[config.mk]
export PLATFORM = ihp-sg13g2
export DESIGN_NAME = mandelbrot_pixel_sink
export DESIGN_NICKNAME = d
export VERILOG_FILES = /design/src/rtl/mandelbrot_pkg.sv /design/src/rtl/mandelbrot_sync_fifo.sv /design/src/rtl/mandelbrot_pixel_sink.sv
export SDC_FILE = /design/constraint.sdc
export NUM_CORES = 1
export LEC_CHECK = 0
export ABC_AREA = 1
export BUFFER_PORTS_ARGS = -buffer_cell sg13g2_buf_2
export CELL_PAD_IN_SITES_DETAIL_PLACEMENT = 1
export CELL_PAD_IN_SITES_GLOBAL_PLACEMENT = 1
export CORE_ASPECT_RATIO = 0.8
export CORE_MARGIN = 25
export CORE_UTILIZATION = 30
export DETAILED_ROUTE_END_ITERATION = 12
export PLACE_DENSITY_LB_ADDON = 0.1
export SLEW_MARGIN = 20
export SYNTH_ARGS = -nofsm -noshare
export SYNTH_HDL_FRONTEND = slang
export SYNTH_SLANG_ARGS = --single-unit
[constraint.sdc]
create_clock -name clk -period 2.1 [get_ports clk]
set_clock_uncertainty 0.05 [all_clocks]
set_input_delay 0 -clock clk [delete_from_list [all_inputs] [get_ports clk]]
set_output_delay 0 -clock clk [all_outputs]
set_load 0.01 [all_outputs]
[src/rtl/mandelbrot_pkg.sv]
// rtl/mandelbrot_pkg.sv - shared defaults and palette mapping for the Mandelbrot pixel path
package mandelbrot_pkg;

  localparam int CTRWIDTH_DEFAULT = 4;
  localparam int WIDTH_DEFAULT    = 640;
  localparam int HEIGHT_DEFAULT   = 480;

  // Maps the low four count bits to {R[1:0], G[1:0], B[1:0]}; points inside the set are black.
  function automatic logic [5:0] palette_rgb(input logic [3:0] ctr, input logic in_set);
    logic [5:0] rgb;
    if (in_set) begin
      rgb = 6'b000000;
    end else begin
      rgb = {ctr[3:2], ctr[1:0], ~ctr[3:2]};
    end
    return rgb;
  endfunction

endpackage

[src/rtl/mandelbrot_sync_fifo.sv]
// rtl/mandelbrot_sync_fifo.sv - synchronous FIFO without fall-through, drop-on-full write side
module mandelbrot_sync_fifo #(
  parameter int DW    = 4,
  parameter int DEPTH = 8
) (
  input  logic                       clk,
  input  logic                       reset,
  input  logic                       wr_tvalid_i,
  input  logic [DW-1:0]              wr_tdata_i,
  input  logic                       rd_tready_i,
  output logic                       rd_tvalid_o,
  output logic [DW-1:0]              rd_tdata_o,
  output logic [$clog2(DEPTH):0]     level_o,
  output logic                       drop_o
);

  localparam int AW = $clog2(DEPTH);

  logic [DW-1:0] mem_q [DEPTH];
  logic [AW-1:0] wr_ptr_q, wr_ptr_d;
  logic [AW-1:0] rd_ptr_q, rd_ptr_d;
  logic [AW:0]   level_q, level_d;
  logic          full;
  logic          rd_fire;
  logic          wr_fire;

  assign full    = (level_q == (AW+1)'(DEPTH));
  assign rd_fire = rd_tready_i && (level_q != '0);
  // A full buffer still accepts a write when a read frees a slot in the same cycle.
  assign wr_fire = wr_tvalid_i && (!full || rd_fire);
  assign drop_o  = wr_tvalid_i && full && !rd_fire;

  assign rd_tvalid_o = (level_q != '0);
  assign rd_tdata_o  = mem_q[rd_ptr_q];
  assign level_o     = level_q;

  // Next-state for pointers and occupancy; pointers wrap naturally since DEPTH is a power of two.
  always_comb begin
    wr_ptr_d = wr_ptr_q;
    rd_ptr_d = rd_ptr_q;
    level_d  = level_q;
    if (wr_fire) wr_ptr_d = wr_ptr_q + AW'(1);
    if (rd_fire) rd_ptr_d = rd_ptr_q + AW'(1);
    case ({wr_fire, rd_fire})
      2'b10:   level_d = level_q + (AW+1)'(1);
      2'b01:   level_d = level_q - (AW+1)'(1);
      default: level_d = level_q;
    endcase
  end

  // Pointer and occupancy registers; reset discards all buffered entries.
  always_ff @(posedge clk) begin
    if (reset) begin
      wr_ptr_q <= '0;
      rd_ptr_q <= '0;
      level_q  <= '0;
    end else begin
      wr_ptr_q <= wr_ptr_d;
      rd_ptr_q <= rd_ptr_d;
      level_q  <= level_d;
    end
  end

  // Storage array; contents need no reset because occupancy gates visibility.
  always_ff @(posedge clk) begin
    if (!reset && wr_fire) begin
      mem_q[wr_ptr_q] <= wr_tdata_i;
    end
  end

endmodule

[src/rtl/mandelbrot_pixel_sink.sv]
// rtl/mandelbrot_pixel_sink.sv - buffers iteration counts and tags them with raster coordinates; palette output under MANDELBROT_PIXEL_SINK_PALETTE_EN
module mandelbrot_pixel_sink
  import mandelbrot_pkg::*;
#(
  parameter int CTRWIDTH = CTRWIDTH_DEFAULT,
  parameter int WIDTH    = WIDTH_DEFAULT,
  parameter int HEIGHT   = HEIGHT_DEFAULT,
  parameter int DEPTH    = 8,
  localparam int XW      = (WIDTH  > 1) ? $clog2(WIDTH)  : 1,
  localparam int YW      = (HEIGHT > 1) ? $clog2(HEIGHT) : 1
) (
  input  logic                      clk,
  input  logic                      reset,
  input  logic [CTRWIDTH-1:0]       in_ctr,
  input  logic                      in_valid,
  input  logic                      out_ready,
  output logic                      out_valid,
  output logic [CTRWIDTH-1:0]       out_ctr,
  output logic [XW-1:0]             out_x,
  output logic [YW-1:0]             out_y,
  output logic                      out_sof,
  output logic                      out_eol,
`ifdef MANDELBROT_PIXEL_SINK_PALETTE_EN
  output logic [5:0]                out_rgb,
`endif
  output logic [$clog2(DEPTH):0]    level,
  output logic                      overflow
);

  logic          rd_fire;
  logic          drop;
  logic [XW-1:0] x_q, x_d;
  logic [YW-1:0] y_q, y_d;
  logic          x_last;
  logic          y_last;
  logic          overflow_q;

  mandelbrot_sync_fifo #(
    .DW    (CTRWIDTH),
    .DEPTH (DEPTH)
  ) u_fifo (
    .clk         (clk),
    .reset       (reset),
    .wr_tvalid_i (in_valid),
    .wr_tdata_i  (in_ctr),
    .rd_tready_i (out_ready),
    .rd_tvalid_o (out_valid),
    .rd_tdata_o  (out_ctr),
    .level_o     (level),
    .drop_o      (drop)
  );

  assign rd_fire = out_valid && out_ready;
  assign x_last  = (x_q == XW'(WIDTH - 1));
  assign y_last  = (y_q == YW'(HEIGHT - 1));

  // Coordinates advance per consumed pixel only, so dropped strobes never skew the raster.
  always_comb begin
    x_d = x_q;
    y_d = y_q;
    if (rd_fire) begin
      if (x_last) begin
        x_d = '0;
        y_d = y_last ? '0 : y_q + YW'(1);
      end else begin
        x_d = x_q + XW'(1);
      end
    end
  end

  // Raster position registers; reset restarts the frame at pixel (0,0).
  always_ff @(posedge clk) begin
    if (reset) begin
      x_q <= '0;
      y_q <= '0;
    end else begin
      x_q <= x_d;
      y_q <= y_d;
    end
  end

  // Sticky overflow: set by any dropped strobe, cleared only by reset.
  always_ff @(posedge clk) begin
    if (reset) begin
      overflow_q <= 1'b0;
    end else if (drop) begin
      overflow_q <= 1'b1;
    end
  end

  assign out_x    = x_q;
  assign out_y    = y_q;
  assign out_sof  = (x_q == '0) && (y_q == '0);
  assign out_eol  = x_last;
  assign overflow = overflow_q;

`ifdef MANDELBROT_PIXEL_SINK_PALETTE_EN
  // Palette uses the low four count bits, so CTRWIDTH must be at least 4 with this option.
  logic in_set;
  assign in_set  = (out_ctr == {CTRWIDTH{1'b1}});
  assign out_rgb = out_valid ? palette_rgb(out_ctr[3:0], in_set) : 6'b000000;
`endif

endmodule

### Word-level counts from Yosys, hierarchy flattened

Memories as Yosys holds them, arrays and structs flattened. A register that Yosys moved wholly into a read port is not among the register bits.
Cells that the tools add are included.

| storage, ports and cells | value |
|---|---|
| memories | 1 |
| output and inout bits | 31 |
| word-level logic and storage cells | 40 |
| input port bits | 8 |
| flip-flop bits (word level) | 30 |
| RAM bits | 32 |

Memory list:

| memory | words | width | rd ports | clocked after memory_dff | wr ports | line | RTL |
|---|---|---|---|---|---|---|---|
| u_fifo.mem_q | 8 | 4 | 1 | 1 | 1 | mandelbrot_sync_fifo.sv:19 | `logic [DW-1:0] mem_q [DEPTH];` |

| operators by class | value |
|---|---|
| reduce and logical (&&, ||, !) cells | 15 |
| equal/unequal tests | 5 |
| $add $sub $neg | 6 |
| mux-type cells | 7 |

Operators by type and width:

| kind | count |
|---|---|
| 10-bit by 1-bit adder with 10-bit output (second input constant) | 1 |
| 10-bit == test (second input constant) | 1 |
| 10-bit zero test | 1 |
| 10-bit two-way mux | 1 |
| 9-bit by 1-bit adder with 9-bit output (second input constant) | 1 |
| 9-bit == test (second input constant) | 1 |
| 9-bit zero test | 1 |
| 9-bit two-way mux | 1 |
| 4-bit one-hot mux with 2 select lines | 1 |
| 3-bit by 1-bit adder with 3-bit output (second input constant) | 2 |
| 1-bit logical AND | 6 |
| 3-bit two-way mux | 2 |
| 4-bit by 1-bit adder with 4-bit output (second input constant) | 1 |
| 4-bit == test (second input constant) | 1 |
| 4-bit nonzero test | 1 |
| 4-bit by 1-bit subtractor with 4-bit output (second input constant) | 1 |
| 1-bit zero test | 3 |
| 2-bit by 1-bit == test with 1-bit output (second input constant) | 1 |
| 2-bit == test (second input constant) | 1 |
| 1-bit two-way mux | 2 |
| 2-bit AND reduction | 1 |
| 2-bit nonzero test | 1 |
| 1-bit logical OR | 1 |

### Logic depth before layout (Yosys ltp)

| depth | value |
|---|---|
| depth after elaboration | 7 |
| gate-level depth with buffers | 11 |
| gate-level depth less buffers | 11 |

### Cells and area by module

Synthesis repeated with hierarchy kept, for this count alone.

| unflattened totals | value |
|---|---|
| cell total of the unflattened synthesis | 389 |
| area, all modules | 5925.8 µm² |

By module, submodules not included:

| module | times used | seq. area each (µm²) | cells each | area each (µm²) |
|---|---|---|---|---|
| mandelbrot_sync_fifo | 1 | 2204.5 | 256 | 3989.9 |
| mandelbrot_pixel_sink | 1 | 979.8 | 133 | 1936.0 |

### Least setup slack after synthesis

OpenSTA, ideal clock, no wires.

| timing path | value |
|---|---|
| path type | flip-flop to flip-flop |
| start point | register x_q[1], in the netlist out_x[1] |
| end point | register y_q[2], in the netlist out_y[2] |
| path buffers | 1 |
| data arrival time | 0.995 ns |
| cell stages (with the launch flop) | 12 |
| slack | 0.926 ns |
| period minus slack after synthesis | 1.174 ns |
| library setup time | 0.130 ns |
| required time | 1.920 ns |
| cells stage by stage | dfrbpq_1 -> nand2_2 -> nor2_2 -> nand3_1 -> nor3_2 -> inv_2 -> nor2_2 -> nand2_2 -> buf_4 -> nor3_2 -> nor2_1 -> nor3_1 |

| between the ends | value |
|---|---|
| cells in the longest elaborated chain, start to end | 2 |

RTL lines:

| element | line | RTL |
|---|---|---|
| start, declared | mandelbrot_pixel_sink.sv:32 | `logic [XW-1:0] x_q, x_d;` |
| start signal, assigned | mandelbrot_pixel_sink.sv:74 | `x_q <= '0;` |
| start signal, assigned | mandelbrot_pixel_sink.sv:77 | `x_q <= x_d;` |
| 10-bit == test | mandelbrot_pixel_sink.sv:54 | `assign x_last = (x_q == XW'(WIDTH - 1));` |
| via out_eol | mandelbrot_pixel_sink.sv:22 | `output logic out_eol,` |
| 2-bit AND reduction (no source line) | n/a |  |
| end signal, assigned | mandelbrot_pixel_sink.sv:78 | `y_q <= y_d;` |
| end, declared | mandelbrot_pixel_sink.sv:33 | `logic [YW-1:0] y_q, y_d;` |

The timed path passes the listed nets, and every way through them passes these cells.
A chain may end at the register's enable or synchronous reset.

### Worst setup path after layout

| timing path | value |
|---|---|
| start point | register u_fifo.level_q[0], in the netlist u_fifo.level_o[0] |
| end point | memory u_fifo.mem_q[7][0] |

| between the ends | value |
|---|---|
| cells in the longest elaborated chain, start to end | 7 |
| elaborated cells between the ends (all ways) | 9 |
| classes of those cells | eq/ne (1); mux (2); reduce/logical (6) |

RTL lines:

| element | line | RTL |
|---|---|---|
| start, declared | mandelbrot_sync_fifo.sv:22 | `logic [AW:0] level_q, level_d;` |
| start signal, assigned | mandelbrot_sync_fifo.sv:60 | `level_q <= level_d;` |
| 4-bit == test / 4-bit nonzero test (equally long branches) | mandelbrot_sync_fifo.sv:27, mandelbrot_sync_fifo.sv:28 |  |
| 1-bit zero test / 1-bit logical AND (equally long branches) | mandelbrot_sync_fifo.sv:30, mandelbrot_sync_fifo.sv:28 |  |
| 1-bit logical OR (*) | mandelbrot_sync_fifo.sv:30 | `assign wr_fire = wr_tvalid_i && (!full \|\| rd_fire);` |
| 1-bit logical AND (*) | mandelbrot_sync_fifo.sv:30 |  |
| 1-bit logical AND (*) | mandelbrot_sync_fifo.sv:66 | `if (!reset && wr_fire) begin` |
| 1-bit two-way mux (*) | mandelbrot_sync_fifo.sv:66 |  |
| 1-bit two-way mux (implied by the code) (*) | mandelbrot_sync_fifo.sv:67 | `mem_q[wr_ptr_q] <= wr_tdata_i;` |
| end, declared | mandelbrot_sync_fifo.sv:19 |  |

Mark *: on every way between the ends. The rest lies on a longest branch, timed or not.

==> flow_summary.ini <==
[placed_design]
globalplace.congestion = 0.486
io_buffers = 38
post_dp_cell_area_sq_um = 6630
dpl.cell_count = 477
hpwlAfterDp_mm = 9.16

[synthesis]
ys_warn_count = 1
synthDistinctLibCells = 25
synth-seq-cells = 65
avgSynthCellArea_sq_um = 15.5
synth_cells = 378
ys_seq_area_share_pct = 54.3
synth_area_sq_um = 5860

[worst_setup_path]
r2r-start = u_fifo.level_o[0]$_SDFFE_PP0P_
critPathRequiredTime_ns = 2.20
regToRegEndpoint = u_fifo.mem_q[7][0]$_DFFE_PP_
arrival_ns = 1.57
worstPathBufferInverterCount = 1
path_delay_family = simple AND/OR/NAND/NOR gates
cp-end-kind = flip-flop
slowest_delay_ns = 0.38
crit_path_max_fanout = 8
r2r_slack_ns = 0.63
critPathKind = reg2reg
crit_chain = nor2_2 > nand2_1 > nor3_1 > nor2_2 > nand2_1 > inv_1 > nand4_1 > o21ai_1
start_kind = flip-flop
startpoint = u_fifo.level_o[0]$_SDFFE_PP0P_
crit_slowest_cell = nand4_1
rr_worst_depth = 8

[cts]
cts_sinks = 65
cts_tree = done
htreeDepth = 4
cts_buffers = 17
cts_buffer_depth = 2
clkLatencyLatePin_ns = 0.30
cts_root_buf = buf_8
path_clk_slew_ns = 0.03
cts_setup_buffers = 0

[power]
p_sw_mw = 0.748
ir_drop_mv = 9.11
pwr-share-clk_pct = 41.4
seqPwrFrac_pct = 48.9
p_int_mw = 3.18
switching_share_pct = 19.0
p_leak_nw = 698
comb_power_share_pct = 9.7
power.density_nw_per_um2 = 521

[route]
vias = 2709
viasPerCell = 5.27
final_antenna_net_count = 0
drt_iter0_markers = 90
drc = 0
drt_pre_antenna_iters = 4
wirelength_mm = 11.9
wire_per_inst_um = 23.1

[finish]
final_cells = 514
nets = 509
insertedDiodeCount = 0
fillers = 1343
design_area_sq_um = 7540
drive_gt1_share_pct = 14.2
syn2layout_area_growth_pct = 28.6

[timing]
max_freq_mhz = 681
slew_headroom_pct = 82.6
finalCriticalPeriod_ns = 1.47
rsz0062_at_grt = false
drv_fanout = 1
fin_crit_sh_pct = 69.9
fin_setup_tns_ns = 0
maxSlewViolCount = 0
worst_pin_slew_ns = 0.437
hold_viol = 0
finalSetupViolations = 0

[hold_path]
holdPathStages = 3
holdCritPathClass = in2reg
min-delay-start = in_ctr[0]
min_to = u_fifo.mem_q[3][0]$_DFFE_PP_

[die]
die_w_um = 206
die-area_sq_um = 36100
core_area_sq_um = 18800
n_tap_cell = 0
start_util_pct = 31.2
rows = 32
io_pins = 39
die_y_um = 175

[grt]
antenna_found_initial = 0
grt_max_degree = 17
grt_pass1_wl_mm = 19.1
grt_usage_pct = 4.78
grt_pass1_vias = 2987
overflow = 0

[flow_run]
cap_violations = 0

[run_status]
violations = fanout limit
status = complete, but fails checks
through the flow:
stage	utilization, %	power [mW]	worst slack [ns]	hold slack [ns]
floorplan	-	2.18	0.926	0.0758
global placement	35.2	2.32	0.690	0.163
detailed placement	35.2	2.32	0.674	0.163
CTS	40.1	3.99	0.650	0.0242
global route	40.1	4.12	0.485	0.0267
finish	40.1	3.93	0.631	0.0346
power by group through the flow:
| stage | Combinational (mW) | Sequential [mW] | Clock [mW] |
|---|---|---|---|
| global route | 0.446 | 1.94 | 1.74 |
| CTS | 0.393 | 1.92 | 1.67 |
| floorplan | 0.254 | 1.93 | 0 |
| global placement | 0.385 | 1.94 | 0 |
| finish | 0.381 | 1.92 | 1.63 |
| detailed placement | 0.385 | 1.94 | 0 |
routing by layer:
layer   vias to the layer above  GRT usage [%]  wire [um]
Metal1                     1492              -          -
Metal5                        -              0          0
Metal4                        0              0         29
Metal2                     1207           10.0       5680
Metal3                       10           9.15       6150
how the worst max path moves through the flow:
stage / to / slack [ns] / cells past startpoint
2_1_floorplan: out_y[2]$_SDFFE_PP0P_ / 0.93 / 11
3_3_place_gp: u_fifo.mem_q[7][3]$_DFFE_PP_ / 0.69 / 8
3_5_place_dp: u_fifo.mem_q[7][3]$_DFFE_PP_ / 0.67 / 8
4_1_cts: u_fifo.mem_q[7][3]$_DFFE_PP_ / 0.65 / 8
5_1_grt: u_fifo.mem_q[7][3]$_DFFE_PP_ / 0.48 / 8
6_report: u_fifo.mem_q[7][0]$_DFFE_PP_ / 0.63 / 8
layout by cell type (no fill, tap or decap), drive strengths merged, types with 3 or more instances in the layout:
cell         count
dfrbpq          65
o21ai           64
buf             67
nor2            32
nand3           16
nor4             5
nand2           62
mux2             4
xnor2            8
tiehi           65
dlygate4sd3      5
nor2b            7
inv             59
nor3            19
nand2b           3
a21oi           25
nand4            6
cell families (layout without fill, tap and decap cells):
family | Yosys count | after routing | share of synthesized area (%)
AOI/OAI and AO/OA | 89 | 89 | 13.9
DFF | 65 | 65 | 54.3
muxes | 4 | 4 | 1.24
xor gates and xnor gates | 8 | 8 | 1.98
buffers and inverters | 59 | 131 | 6.44
other | 1 | 65 | 0.124
and+or+nand+nor | 152 | 152 | 22.0
state kept, by name, summed over array words and instances, names as in the netlist, named ones only:
name             flops
out_x               10
out_y                9
overflow             1
u_fifo.level_o       4
u_fifo.mem_q        32
u_fifo.rd_ptr_q      3
u_fifo.wr_ptr_q      3
worst reg2reg max path, stage delays in order (launching register included):
cell,delay (ns)
dfrbpq_1,0.25
nor2_2,0.07
nand2_1,0.05
nor3_1,0.06
nor2_2,0.09
nand2_1,0.10
inv_1,0.09
nand4_1,0.38
o21ai_1,0.18
synth_stat cells:
master    count  area, sq um
dfrbpq_1     65         3180
o21ai_1      64          581
nand2_1      58          421
inv_1        40          218
nor2_1       26          189
a21oi_1      24          218
nand3_1      16          145
nor3_1       16          145
buf_2         8         72.6
xnor2_1       8          116
nor2b_1       7         63.5
buf_1         6         43.5
nand4_1       6         65.3
nor2_2        6         65.3
nor4_1        5         54.4
inv_2         4         29.0
mux2_1        4         72.6
nand2_2       4         43.5
nand2b_1      3         27.2
nor3_2        3         49.0
a21oi_2       1         14.5
and2_1        1         9.07
buf_4         1         14.5
nand3b_1      1         12.7
tiehi         1         7.26
repair_timing:
action / 4_1_cts / 5_1_grt
resized for setup: 0 / 0
endpoints found under the hold margin: 13 / 0
hold buffers: 5 / 0
layout make-up:
type	count	area, sq um	share of cell area [%]
flip-flops and latches	65	3180	42.2
multi-input cells	253	2290	30.4
clock buffers	17	749	9.94
repair buffers	55	513	6.81
tie cells	65	472	6.26
inverters	44	247	3.27
clock inverters	15	81.6	1.08
No activity file was read; power rests on OpenSTA's default activity.
